## config.mk

```make
export PLATFORM = asap7
export DESIGN_NAME = rv32i_decode_stage
export DESIGN_NICKNAME = d
export VERILOG_FILES = /design/src/rtl/rv32i_decode_stage_pkg.sv /design/src/rtl/rv32i_decode_stage_decoder.sv /design/src/rtl/rv32i_decode_stage.sv
export SDC_FILE = /design/constraint.sdc
export NUM_CORES = 1
export LEC_CHECK = 0
export BUFFER_PORTS_ARGS = -buffer_cell BUFx2_ASAP7_75t_R
export CAP_MARGIN = 20
export CORE_MARGIN = 1
export CORE_UTILIZATION = 40
export CORNER = BC
export DETAILED_ROUTE_END_ITERATION = 10
export MAX_ROUTING_LAYER = M5
export PLACE_DENSITY = 0.71
export SYNTH_ARGS = -nofsm -noshare
export SYNTH_HDL_FRONTEND = slang
export SYNTH_HIERARCHICAL = 1
export SYNTH_MINIMUM_KEEP_SIZE = 0
export SYNTH_SLANG_ARGS = --single-unit
```

## constraint.sdc

```tcl
# times in ps, capacitances in fF
create_clock -name clk_i -period 500 [get_ports clk_i]
set_input_delay 75 -clock clk_i [delete_from_list [all_inputs] [get_ports clk_i]]
set_output_delay 75 -clock clk_i [all_outputs]
set_load 2 [all_outputs]
```

## src/rtl/rv32i_decode_stage_pkg.sv

```systemverilog
// Shared types and constants for the RV32I decode stage.
package rv32i_decode_stage_pkg;

  localparam int unsigned DPW = 32;
  localparam int unsigned ADW = 5;

  // Major opcode field, instr[6:0].
  typedef enum logic [6:0] {
    R_TYPE      = 7'b0110011,
    I_TYPE_ALU  = 7'b0010011,
    I_TYPE_LOAD = 7'b0000011,
    S_TYPE      = 7'b0100011,
    B_TYPE      = 7'b1100011
  } instr_type_t;

  // ADD_OP must stay at encoding 0 so an all-zero beat reads as ADD_OP.
  typedef enum logic [3:0] {
    ADD_OP = 4'd0,
    SUB_OP = 4'd1,
    AND_OP = 4'd2,
    OR_OP  = 4'd3,
    XOR_OP = 4'd4,
    SLL_OP = 4'd5,
    SRL_OP = 4'd6,
    SRA_OP = 4'd7,
    BEQ_OP = 4'd8
  } alu_op_t;

  localparam logic [2:0] F3_ADD_SUB = 3'b000;
  localparam logic [2:0] F3_SLL     = 3'b001;
  localparam logic [2:0] F3_WORD    = 3'b010;
  localparam logic [2:0] F3_XOR     = 3'b100;
  localparam logic [2:0] F3_SR      = 3'b101;
  localparam logic [2:0] F3_OR      = 3'b110;
  localparam logic [2:0] F3_AND     = 3'b111;
  localparam logic [2:0] F3_BEQ     = 3'b000;

  localparam logic [6:0] F7_BASE = 7'b0000000;
  localparam logic [6:0] F7_ALT  = 7'b0100000;

  typedef struct packed {
    instr_type_t    itype;
    alu_op_t        alu_op;
    logic [ADW-1:0] rs1;
    logic [ADW-1:0] rs2;
    logic [ADW-1:0] rd;
    logic [DPW-1:0] imm;
    logic           wen;
    logic           illegal;
  } dec_beat_t;

endpackage

```

## src/rtl/rv32i_decode_stage_decoder.sv

```systemverilog
// Pure combinational RV32I instruction cracker: raw word -> decoded beat.
module rv32i_decoder
  import rv32i_decode_stage_pkg::*;
(
  input  logic [DPW-1:0] instr_i,
  output dec_beat_t      dec_o
);

  logic [2:0]     f3;
  logic [6:0]     f7;
  logic [DPW-1:0] imm_i, imm_s, imm_b;

  assign f3    = instr_i[14:12];
  assign f7    = instr_i[31:25];
  assign imm_i = {{20{instr_i[31]}}, instr_i[31:20]};
  assign imm_s = {{20{instr_i[31]}}, instr_i[31:25], instr_i[11:7]};
  assign imm_b = {{19{instr_i[31]}}, instr_i[31], instr_i[7], instr_i[30:25], instr_i[11:8], 1'b0};

  logic           legal;
  logic           wen_raw;
  logic           is_imm;
  alu_op_t        alu;
  logic [DPW-1:0] imm;

  // Classify by opcode/funct fields; any unrecognised encoding falls back to a safe illegal beat.
  always_comb begin
    legal   = 1'b0;
    wen_raw = 1'b0;
    is_imm  = 1'b0;
    alu     = ADD_OP;
    imm     = '0;
    unique case (instr_i[6:0])
      R_TYPE, I_TYPE_ALU: begin
        is_imm  = (instr_i[6:0] == I_TYPE_ALU);
        wen_raw = 1'b1;
        imm     = is_imm ? imm_i : '0;
        // For immediate forms f7 is part of the immediate except on shifts.
        case (f3)
          F3_ADD_SUB: begin
            if (is_imm || f7 == F7_BASE) begin
              legal = 1'b1;
              alu   = ADD_OP;
            end else if (f7 == F7_ALT) begin
              legal = 1'b1;
              alu   = SUB_OP;
            end
          end
          F3_AND: begin legal = is_imm || f7 == F7_BASE; alu = AND_OP; end
          F3_OR:  begin legal = is_imm || f7 == F7_BASE; alu = OR_OP;  end
          F3_XOR: begin legal = is_imm || f7 == F7_BASE; alu = XOR_OP; end
          F3_SLL: begin legal = (f7 == F7_BASE);         alu = SLL_OP; end
          F3_SR: begin
            if (f7 == F7_BASE) begin
              legal = 1'b1;
              alu   = SRL_OP;
            end else if (f7 == F7_ALT) begin
              legal = 1'b1;
              alu   = SRA_OP;
            end
          end
          default: ;
        endcase
      end
      I_TYPE_LOAD: begin
        legal   = (f3 == F3_WORD);
        wen_raw = 1'b1;
        imm     = imm_i;
      end
      S_TYPE: begin
        legal = (f3 == F3_WORD);
        imm   = imm_s;
      end
      B_TYPE: begin
        legal = (f3 == F3_BEQ);
        alu   = BEQ_OP;
        imm   = imm_b;
      end
      default: ;
    endcase
  end

  // Assemble the beat; register fields are always the raw instruction fields.
  always_comb begin
    dec_o         = '0;
    dec_o.itype   = instr_type_t'(instr_i[6:0]);
    dec_o.rs1     = instr_i[19:15];
    dec_o.rs2     = instr_i[24:20];
    dec_o.rd      = instr_i[11:7];
    dec_o.alu_op  = legal ? alu : ADD_OP;
    dec_o.imm     = legal ? imm : '0;
    dec_o.wen     = legal && wen_raw && (instr_i[11:7] != '0);
    dec_o.illegal = !legal;
  end

endmodule

```

## src/rtl/rv32i_decode_stage.sv

```systemverilog
// Registered decode stage: one-entry valid/ready pipeline register around rv32i_decoder.
module rv32i_decode_stage
  import rv32i_decode_stage_pkg::*;
(
  input  logic           clk_i,
  input  logic           arst_ni,
  input  logic           flush_i,
  input  logic           in_valid_i,
  output logic           in_ready_o,
  input  logic [DPW-1:0] in_pc_i,
  input  logic [DPW-1:0] in_instr_i,
  output logic           out_valid_o,
  input  logic           out_ready_i,
  output logic [DPW-1:0] out_pc_o,
  output logic [6:0]     out_type_o,
  output logic [3:0]     out_alu_op_o,
  output logic [ADW-1:0] out_rs1_o,
  output logic [ADW-1:0] out_rs2_o,
  output logic [ADW-1:0] out_rd_o,
  output logic [DPW-1:0] out_imm_o,
  output logic           out_wen_o,
  output logic           out_illegal_o
);

  dec_beat_t      dec;
  dec_beat_t      beat_q, beat_d;
  logic [DPW-1:0] pc_q, pc_d;
  logic           valid_q, valid_d;
  logic           accept;

  rv32i_decoder u_decoder (
    .instr_i (in_instr_i),
    .dec_o   (dec)
  );

  assign in_ready_o = !valid_q || out_ready_i;
  assign accept     = in_valid_i && in_ready_o && !flush_i;

  // Next-state: flush beats accept, accept beats drain, otherwise hold.
  always_comb begin
    valid_d = valid_q;
    beat_d  = beat_q;
    pc_d    = pc_q;
    if (flush_i) begin
      valid_d = 1'b0;
    end else if (accept) begin
      valid_d = 1'b1;
      beat_d  = dec;
      pc_d    = in_pc_i;
    end else if (out_ready_i) begin
      valid_d = 1'b0;
    end
  end

  // Pipeline register; all-zero reset doubles as ADD_OP on the alu field.
  always_ff @(posedge clk_i or negedge arst_ni) begin
    if (!arst_ni) begin
      valid_q <= 1'b0;
      beat_q  <= '0;
      pc_q    <= '0;
    end else begin
      valid_q <= valid_d;
      beat_q  <= beat_d;
      pc_q    <= pc_d;
    end
  end

  assign out_valid_o   = valid_q;
  assign out_pc_o      = pc_q;
  assign out_type_o    = beat_q.itype;
  assign out_alu_op_o  = beat_q.alu_op;
  assign out_rs1_o     = beat_q.rs1;
  assign out_rs2_o     = beat_q.rs2;
  assign out_rd_o      = beat_q.rd;
  assign out_imm_o     = beat_q.imm;
  assign out_wen_o     = beat_q.wen;
  assign out_illegal_o = beat_q.illegal;

endmodule

```

* Word-level counts from Yosys, hierarchy flattened
Cells that the tools add are included.
Widths: inputs -> output; s select.
** Operators by class
- Equal/unequal tests :: 12
- Bitwise operators :: 1
- Shifts and indexed selects :: 0
- Magnitude comparators :: 0
- Add/sub/neg operators :: 0
- Div/mod/pow operators :: 0
- Reduce and logical (&&, ||, !) cells :: 18
- Multipliers :: 0
- Mux-type cells :: 19
** Operator list (number)
- $pmux 32 s4 :: 1
- $mux 32 :: 2
- $pmux 4 s6 :: 1
- $eq 7x6->1 const B :: 3
- $eq 3x3->1 const B :: 4
- $mux 4 :: 3
- $mux 1 :: 8
- $pmux 4 s2 :: 1
- $eq 7x2->1 const B :: 1
- $eq 7x5->1 const B :: 1
- $eq 7x7->1 const B :: 1
- $logic_not 7->1 :: 1
- $reduce_or 3->1 :: 2
- $reduce_bool 5->1 :: 1
- $logic_and 1x1->1 :: 4
- $pmux 1 s4 :: 1
- $reduce_or 2->1 :: 2
- $eq 3x1->1 const B :: 1
- $eq 3x2->1 const B :: 1
- $logic_not 1->1 :: 3
- $logic_not 3->1 :: 1
- $mux 3 :: 1
- $pmux 1 s3 :: 1
- $reduce_bool 3->1 :: 1
- 3 further kinds :: 4
** Word-level totals
- Register bits :: 93
- Memories :: 0
- Input bits :: 69
- Logic and storage cells :: 60
- Output and inout port bits :: 94
- Memory bits (writable) :: 0
- Latch bits :: 0
- Bits in read-only memories :: 0

* Longest topological paths before layout
Gate-level depths: netlist (run 1).
- Depth in word-level cells :: 7
- Mapped depth :: 8
- Depth with buffers taken out :: 7

* By module
Netlist (run 1), hierarchy kept.
** By module, submodules not included
- rv32i_decode_stage :: sequential area each 35.254 um^2, cells an instance 416, area each 62.475 um^2, times used 1
- rv32i_decoder :: sequential area each 0.000 um^2, cells an instance 105, area each 9.856 um^2, times used 1

* Worst setup path after synthesis (run 1)
No wires, ideal clock.
- Path kind :: input -> register
- From :: input port in_instr_i[29]
- To :: register beat_q (netlist bit out_imm_o[13])
- Setup time :: 14.6 ps
- Stages :: 8
- Path buffers :: 1
- Data required time :: 485.4 ps
- Arrival time :: 256.3 ps
- Path slack :: 229.1 ps
- Cells stage by stage :: OR4x1 > NOR3x2 > OA211x2 > OA21x2 > OA211x2 > BUFx2 > AND4x1 > AO21x2
** RTL lines
- from (decl) :: RTL line rv32i_decode_stage.sv:11 : input logic [DPW-1:0] in_instr_i,
- to (signal assigned) :: RTL line rv32i_decode_stage.sv:63 : beat_q <= beat_d;
- to (decl) :: RTL line rv32i_decode_stage.sv:26 : dec_beat_t beat_q, beat_d;

* Worst setup path after layout (run 1)
- From :: register valid_q, in the netlist out_valid_o
- To :: register beat_q (netlist bit out_imm_o[7])
** On the way
- Longest elaborated chain between the ends :: 5
** RTL lines
- from (decl) :: RTL line rv32i_decode_stage.sv:28 : logic valid_q, valid_d;
- from (signal assigned) :: RTL line rv32i_decode_stage.sv:62 : valid_q <= valid_d;
- $logic_not 1->1 :: RTL line rv32i_decode_stage.sv:36 : assign in_ready_o = !valid_q || out_ready_i;
- $logic_or 1x1->1 :: RTL line rv32i_decode_stage.sv:36
- $logic_and 1x1->1 (2 in series) :: RTL line rv32i_decode_stage.sv:37 : assign accept = in_valid_i && in_ready_o && !flush_i;
- $reduce_and 2->1 (no source line)
No other way between the ends.
A chain may end at the register's enable or synchronous reset.

==> flow_metrics.py, run 1 <==
metrics = {
    "synthesis": {
        "synth_xor_area_frac": 0,
        "seq_area_frac_synth": 0.487,
        "yosys-top-cells-count": "99 x INVx1, 94 x AND4x1, 93 x DFFASRHQNx1, 61 x BUFx2, 60 x AO21x2",
        "synth-adder-area-share": 0,
        "synth.distinct_cells": 31,
        "yosysWarnings": 33,
        "synth_most_common_cell": "INVx1",
        "syn_inst": 521,
        "synth-compound-area-share": 0.177,
        "synth_comb_area_leader": "compound AO/OA/AOI/OAI gates",
        "synthSimpleGateAreaFrac": 0.171,
        "synth_area_leaders": "DFFASRHQNx1 49%, AND4x1 13%, AO21x2 8.5%",
        "synth_flop_cell": "DFFASRHQNx1",
        "async_reset_ff_frac": 1.00,
        "netlist_area_um2": 72.3,
        "yosys.area.top_type": "DFFASRHQNx1",
        "ys_ff_latch": 93,
        "synth_top_area_frac": 0.487,
        "avgSynthCellArea_um2": 0.139,
    },
    "layout": {
        "num-nets-final": 776,
        "drive_gt1_frac": 0.386,
        "fin_area_um2": 86.1,
        "num_antenna_cells": 0,
        "nFillCells": 921,
        "instances_no_fill": 810,
        "area_growth_pct": 19.0,
    },
    "status": {
        "status": "completed",
    },
    "routing": {
        "vias_per_cell": 6.71,
        "vias": 5434,
        "routedWlPerCell_um": 2.08,
        "wl_m2_um": 627,
        "dr_wl_m3_um": 769,
        "ant_nets": 0,
        "drcViolationCount": 0,
        "dr_wl_m4_um": 142,
        "drtIter0Drc": 134,
        "wl_um": 1690,
        "first_pass_iters": 4,
    },
    "timing": {
        "clock_skew_ps": 3.34,
        "final.setup.worst_slack_ps": 222,
        "fin_crit_ps": 278,
        "finalCritPeriodShare": 0.556,
        "setup_tns_ps": 0,
        "setup_viol": 0,
        "worst_pin_slew_ps": 177,
        "fmax_ghz": 3.60,
        "finalHoldViolCount": 0,
        "rsz0062_at_grt": "no",
        "slew_violations": 0,
        "slew_headroom": 0.446,
    },
    "clock_tree": {
        "cts_root_buf": "BUFx4",
        "htreeDepth": 3,
        "ctsHoldBuffers": 0,
        "clockBufferDepth": 2,
        "clock_sinks": 93,
        "postCtsSetupBuffers": 0,
        "insertion_delay_ps": 49,
        "tritoncts": "built",
        "numCtsBuffers": 9,
        "cts_resized": 0,
        "path_clk_slew_ps": 23,
    },
    "placement": {
        "pre_cts_slack_ps": 197,
        "dp_hpwl_um": 1190,
        "numPortBuffers": 162,
        "routabilityCongestion": 0.619,
        "dp.cells": 793,
        "place_area_um2": 84.0,
    },
    "setup_path": {
        "r2r_cells": 4,
        "reg2reg_from": "out_valid_o",
        "cp-start-kind": "flip-flop",
        "arrival_ps": 314,
        "crit_fanout": 95,
        "setup.worst_path.end_class": "flip-flop",
        "cp.required_ps": 536,
        "critical_path.endpoint": "out_imm_o[7]",
        "r2r_slack_ps": 222,
        "worstSetupStartpoint": "out_valid_o",
        "reg2reg_to": "out_imm_o[7]",
        "crit_type": "flip-flop to flip-flop",
    },
    "power_and_ir_drop": {
        "irDropWorstVdd_uv": 1890,
        "power_switching_mw": 0.202,
        "p_per_area_nw_per_um2": 6360,
        "clock_power_share": 0.299,
        "combPwrFrac": 0.275,
        "p_seq_frac": 0.426,
        "power.leakage_nw": 40.3,
        "switching_share": 0.370,
        "intPower_mw": 0.345,
    },
    "grt": {
        "grt_max_degree": 96,
        "grt_first_pass_wirelength_um": 2670,
        "first_global_vias": 5197,
        "grtUsageTotal": 0.112,
        "gr-total-overflow": 0,
    },
    "floorplan": {
        "die_x_um": 15.4,
        "ios": 163,
        "dieHeight_um": 15.4,
        "core_um2": 177,
        "die_area_um2": 239,
        "core.rowCount": 49,
        "initial_core_util": 0.408,
    },
    "hold_path": {
        "worstHoldPathType": "primary input to flip-flop",
        "min_path_cells": 2,
    },
    "flow_run": {
        "cap_violations": 0,
    },
}
placed cells by master, fill, tap and decap left out, types with 4 or more instances in the layout:
cell type      n
BUFx2        162
DFFASRHQNx1   93
AO22x1         4
BUFx4          9
AO21x1        35
AND4x1        94
AND3x1         4
AO21x2        60
OA21x2        11
INVx1         99
TIEHIx1       93
OA211x2        9
cells by family (layout without fill, tap and decap cells):
| kind of cell | after synthesis | in the layout |
|---|---|---|
| buffers and inverters | 185 | 284 |
| AND/OR/NAND/NOR | 116 | 116 |
| other | 1 | 93 |
| AO/OA/AOI/OAI | 126 | 126 |
| flip-flops | 93 | 93 |
metal layers:
metal / global-route usage / vias up / share of wire
M7: - / - / 0
M6: - / 0 / 0
M5: 0.0527 / 0 / 0.087
M4: 0.0272 / 126 / 0.084
M3: 0.160 / 360 / 0.46
M2: 0.188 / 2932 / 0.37
M1: - / 2016 / -
flip-flops by register name, indices dropped and copies added (netlist names), 4 cells and up:
register,flops
out_rd_o,5
out_pc_o,32
out_rs2_o,5
out_imm_o,32
out_alu_op_o,4
out_type_o,7
out_rs1_o,5
power by group through the flow:
stage / logic, mW / clock network, mW / registers (mW)
6_report: 0.151 / 0.163 / 0.233
5_1_grt: 0.158 / 0.173 / 0.235
4_1_cts: 0.150 / 0.166 / 0.234
3_5_place_dp: 0.149 / 0 / 0.240
3_3_place_gp: 0.148 / 0 / 0.240
2_1_floorplan: 0.103 / 0 / 0.239
stage by stage:
step	hold slack [ps]	utilization	total power, mW
after global placement	47.8	0.474	0.387
after global routing	25.9	0.486	0.566
final	29.5	0.486	0.548
after CTS	27.5	0.484	0.549
after floorplan	52.6	-	0.342
after detailed placement	47.7	0.474	0.389
layout make-up:
class	count	area (um2)	area share
clock buffers	9	0.919	0.0107
clock inverters	7	0.919	0.0107
inverters	101	4.45	0.0516
multi-input cells	242	25.1	0.292
flip-flops and latches	93	35.3	0.409
well taps	98	2.86	0.0332
tie cells	93	4.07	0.0472
repair buffers	167	12.5	0.146
how the worst min path moves through the flow:
stage,from,endpoint
after global routing,flush_i,out_valid_o
final,flush_i,out_valid_o
after CTS,flush_i,out_valid_o
after global placement,out_pc_o[6],out_pc_o[6]
after floorplan,out_alu_op_o[0],out_alu_op_o[0]
after detailed placement,out_pc_o[11],out_pc_o[11]
critical path: stages, from the launching register on:
cell	delay, ps
DFFASRHQNx1	48
OR2x6	44
NAND3x2	81
BUFx6f	37
AO21x2	25
No activity file was read; power rests on OpenSTA's default activity.
==> run 2, diff against run 1 <==
==> constraint.sdc (replaced) <==
# times in ps, capacitances in fF
create_clock -name clk_i -period 268 [get_ports clk_i]
set_input_delay 40.2 -clock clk_i [delete_from_list [all_inputs] [get_ports clk_i]]
set_output_delay 40.2 -clock clk_i [all_outputs]
set_load 2 [all_outputs]
==> flow_metrics.py, run 2 (synthesis results as in run 1) <==
metrics = {
    "floorplan": {
        "initial_core_util": 0.408,
        "ios": 163,
        "die_x_um": 15.4,
        "core.rowCount": 49,
        "dieHeight_um": 15.4,
        "die_area_um2": 239,
        "core_um2": 177,
    },
    "power_and_ir_drop": {
        "combPwrFrac": 0.268,
        "irDropWorstVdd_uv": 3440,
        "power.leakage_nw": 41.1,
        "power_switching_mw": 0.341,
        "intPower_mw": 0.715,
        "power_mw": 1.06,
        "clock_power_share": 0.319,
        "switching_share": 0.323,
        "p_per_area_nw_per_um2": 12200,
        "p_seq_frac": 0.413,
    },
    "grt": {
        "grtUsageTotal": 0.114,
        "grt_first_pass_wirelength_um": 2700,
        "m4_usage": 0.0321,
        "gr-total-overflow": 0,
        "use_m3": 0.163,
        "grt_max_degree": 94,
        "first_global_vias": 5202,
        "grt_busiest_layer": "M2",
        "use_m2": 0.191,
    },
    "clock_tree": {
        "ctsHoldBuffers": 2,
        "htreeDepth": 3,
        "clock_sinks": 93,
        "path_clk_slew_ps": 19,
        "postCtsSetupBuffers": 0,
        "cts_root_buf": "BUFx4",
        "insertion_delay_ps": 48,
        "cts_resized": 0,
        "clockBufferDepth": 2,
        "tritoncts": "built",
        "numCtsBuffers": 9,
    },
    "setup_path": {
        "cp.required_ps": 302,
        "r2r_cells": 4,
        "cp-start-kind": "flip-flop",
        "setup.worst_path.end_class": "flip-flop",
        "crit_fanout": 50,
        "crit_type": "flip-flop to flip-flop",
        "arrival_ps": 257,
    },
    "routing": {
        "routedWlPerCell_um": 2.10,
        "dr_wl_m3_um": 799,
        "ant_nets": 0,
        "dr_wl_m4_um": 171,
        "wl_m2_um": 601,
        "vias": 5508,
        "drcViolationCount": 0,
        "wl_um": 1710,
        "drtIter0Drc": 88,
        "vias_per_cell": 6.77,
        "first_pass_iters": 4,
    },
    "layout": {
        "nFillCells": 943,
        "num_antenna_cells": 0,
        "final_cell_mix": "165 x BUFx2, 99 x INVx1, 94 x AND4x1, 93 x DFFASRHQNx1, 93 x TIEHIx1",
        "drive_gt1_frac": 0.390,
        "layout_commonest_cell": "BUFx2",
        "area_growth_pct": 19.7,
        "fin_area_um2": 86.6,
        "num-nets-final": 782,
    },
    "timing": {
        "worst_pin_slew_ps": 133,
        "fmax_ghz": 4.48,
        "setup_tns_ps": 0,
        "slew_violations": 0,
        "finalCritPeriodShare": 0.832,
        "fin_crit_ps": 223,
        "hold_slack_ps": 7.05,
        "slew_headroom": 0.584,
        "clock_skew_ps": 3.61,
        "rsz0062_at_grt": "no",
        "final.setup.worst_slack_ps": 44.9,
        "setup_viol": 0,
        "finalHoldViolCount": 0,
    },
    "flow_run": {
        "cap_violations": 0,
    },
    "status": {
        "status": "completed",
    },
    "placement": {
        "numPortBuffers": 162,
        "pre_cts_slack_ps": 15.8,
        "routabilityCongestion": 0.625,
        "place_area_um2": 84.5,
        "dp_hpwl_um": 1220,
    },
    "hold_path": {
        "min_path_cells": 3,
        "worstHoldPathType": "primary input to flip-flop",
    },
}
[run 2: worst max-delay path: stages (launching register included)]
cell,delay [ps]
DFFASRHQNx1,48
OR2x6,36
NAND3x2,44
BUFx6f,29
AO21x2,27
[run 2: path summary, 6_finish.rpt]
path	start	end	slack (ps)
worst max-delay path	out_valid_o	out_pc_o[25]	45
worst max register to register	out_valid_o	out_pc_o[25]	45
worst min-delay path	flush_i	out_valid_o	7
worst min register to register	out_alu_op_o[0]	out_alu_op_o[0]	48
min in group asynchronous	arst_ni	out_valid_o	13
max in group asynchronous	arst_ni	out_imm_o[9]	174
[run 2: final cells by class]
cell class	count	area [um2]	share of cell area
clock buffer	14	1.85	0.0214
inverter	101	4.45	0.0513
multi-input combinational	242	25.1	0.290
sequential	93	35.3	0.407
tap	98	2.86	0.0330
tie	93	4.07	0.0470
timing repair buffer	173	13.0	0.150
[run 2: metrics by stage]
stage,utilization,std cells
after floorplan,-,613
after global placement,0.477,797
after detailed placement,0.477,797
after CTS,0.488,813
after global routing,0.489,814
final,0.489,814
[run 2: power by group through the flow]
stage               logic (mW)  registers [mW]  clock network (mW)
finish                   0.283           0.436               0.337
CTS                      0.283           0.436               0.342
global route             0.296           0.438               0.356
global placement         0.277           0.447                   0
detailed placement       0.280           0.447                   0
floorplan                0.192           0.445                   0
[run 2: metal layers]
| layer | share of wire | vias up |
|---|---|---|
| M5 | 0.080 | 0 |
| M6 | 0 | 0 |
| M3 | 0.47 | 383 |
| M7 | 0 | - |
| M2 | 0.35 | 2966 |
| M1 | - | 2026 |
| M4 | 0.10 | 133 |
==> run 3, diff against run 2 <==
==> constraint.sdc (replaced) <==
# times in ps, capacitances in fF
create_clock -name clk_i -period 210 [get_ports clk_i]
set_input_delay 31.5 -clock clk_i [delete_from_list [all_inputs] [get_ports clk_i]]
set_output_delay 31.5 -clock clk_i [all_outputs]
set_load 2 [all_outputs]
==> flow_metrics.py, run 3 (synthesis results as in run 1) <==
metrics = {
    "setup_path": {
        "critical_path_cell_count": 3,
        "cp.required_ps": 179,
        "critPathMaxStageDelay_ps": 47,
        "cpMaxStageDelayCell": "DFFASRHQNx1",
        "cp.buffers_inverters": 2,
        "r2r_slack_ps": 28,
        "r2r_cells": 4,
        "arrival_ps": 168,
        "setup.worst_path.end_class": "primary output",
        "crit_fanout": 47,
        "crit_family": "flip-flops",
        "crit_type": "flip-flop to primary output",
        "path_cells": "OR2x6 -> BUFx24 -> BUFx6f",
        "cp-start-kind": "flip-flop",
    },
    "clock_tree": {
        "tritoncts": "built",
        "numCtsBuffers": 9,
        "cts_root_buf": "BUFx4",
        "insertion_delay_ps": 49,
        "htreeDepth": 3,
        "clockBufferDepth": 2,
        "clock_sinks": 93,
        "path_clk_slew_ps": 22,
    },
    "grt": {
        "m4_usage": 0.0262,
        "use_m3": 0.174,
        "first_global_vias": 5429,
        "use_m2": 0.193,
        "grt_busiest_layer": "M2",
        "grt_first_pass_wirelength_um": 2770,
        "grtUsageTotal": 0.118,
        "gr-total-overflow": 0,
        "grt_max_degree": 95,
    },
    "status": {
        "status": "completed",
    },
    "layout": {
        "nFillCells": 908,
        "layout_commonest_cell": "BUFx2",
        "num_antenna_cells": 0,
        "final_cell_mix": "167 x BUFx2, 99 x INVx1, 94 x AND4x1, 93 x DFFASRHQNx1, 93 x TIEHIx1",
        "multiInputGateArea_um2": 25.1,
        "ff_latch_area_um2": 35.3,
        "area_growth_pct": 25.3,
        "num-nets-final": 810,
        "drive_gt1_frac": 0.414,
    },
    "timing": {
        "slew_headroom": 0.601,
        "hold_slack_ps": 2.04,
        "clock_skew_ps": 4.13,
        "setup_viol": 0,
        "rsz0062_at_grt": "no",
        "finalCritPeriodShare": 0.948,
        "setup_tns_ps": 0,
        "slew_violations": 0,
        "worst_pin_slew_ps": 128,
        "fin_crit_ps": 199,
        "fmax_ghz": 5.02,
        "finalHoldViolCount": 0,
    },
    "routing": {
        "drtIter0Drc": 135,
        "vias": 5715,
        "ant_nets": 0,
        "wl_um": 1810,
        "vias_per_cell": 6.77,
        "dr_wl_m3_um": 852,
        "wl_m2_um": 637,
        "first_pass_iters": 4,
        "drcViolationCount": 0,
        "routedWlPerCell_um": 2.14,
        "dr_wl_m4_um": 167,
    },
    "power_and_ir_drop": {
        "intPower_mw": 0.969,
        "p_per_area_nw_per_um2": 15700,
        "power.leakage_nw": 45.9,
        "power_switching_mw": 0.454,
        "clock_power_share": 0.340,
        "switching_share": 0.319,
        "irDropWorstVdd_uv": 5170,
        "p_seq_frac": 0.391,
        "combPwrFrac": 0.269,
    },
    "hold_path": {
        "worstHoldPathType": "primary input to asynchronous set/reset pin",
    },
    "floorplan": {
        "die_x_um": 15.4,
        "initial_core_util": 0.408,
        "core_um2": 177,
        "ios": 163,
        "dieHeight_um": 15.4,
        "die_area_um2": 239,
        "core.rowCount": 49,
    },
    "placement": {
        "dp_hpwl_um": 1290,
        "routabilityCongestion": 0.660,
        "numPortBuffers": 162,
    },
    "flow_run": {
        "cap_violations": 0,
    },
}
run 3: power by group through the flow:
stage / logic (mW) / registers, mW / clock network (mW)
global placement: 0.370 / 0.570 / 0
CTS: 0.377 / 0.556 / 0.489
finish: 0.383 / 0.556 / 0.484
global route: 0.400 / 0.558 / 0.508
detailed placement: 0.374 / 0.571 / 0
floorplan: 0.245 / 0.568 / 0
run 3: worst paths after layout:
check	startpoint	end
max	out_valid_o	in_ready_o
min in group clk_i	in_pc_i[31]	out_pc_o[31]
min reg2reg	out_pc_o[8]	out_pc_o[8]
min	arst_ni	out_pc_o[11]
max in group asynchronous	arst_ni	out_imm_o[20]
max reg2reg	out_valid_o	out_rs2_o[2]
run 3: worst register-to-register path: stages (launching register included):
cell,delay [ps]
DFFASRHQNx1,47
OR2x6,26
NAND3x2,36
BUFx3,36
AO21x2,23
run 3: cell type report:
cell class	instances	share of cell area
well taps	98	0.0315
inverters	101	0.0491
multi-input cells	242	0.277
repair buffers	201	0.185
clock buffers	15	0.0232
tie cells	93	0.0449
flip-flops and latches	93	0.389
clock inverters	1	0.000804
run 3: what timing repair did:
action / CTS / global route
pin swaps: 0 / 1
resized for setup: 0 / 3
endpoints found under the hold margin: 1 / 3
hold buffers: 2 / 3
setup endpoints to repair: 1 / 1
gates cloned: 0 / 1
setup buffers: 1 / 0
run 3: per-stage QoR:
stage | cells | area [um2] | setup WS [ps] | util | power [mW]
final | 844 | 90.6 | 11.0 | 0.512 | 1.42
after global routing | 844 | 90.6 | 3.75 | 0.512 | 1.47
after CTS | 840 | 90.0 | 0.321 | 0.508 | 1.42
after detailed placement | 821 | 87.6 | -10.8 | 0.495 | 0.945
after global placement | 821 | 87.6 | -8.44 | 0.495 | 0.940
after floorplan | 613 | 76.4 | -16.9 | - | 0.813
run 3: layer usage:
metal / share of wire / up-vias
M5: 0.084 / 0
M2: 0.35 / 3095
M4: 0.092 / 134
M7: 0 / -
M1: - / 2084
M6: 0 / 0
M3: 0.47 / 402
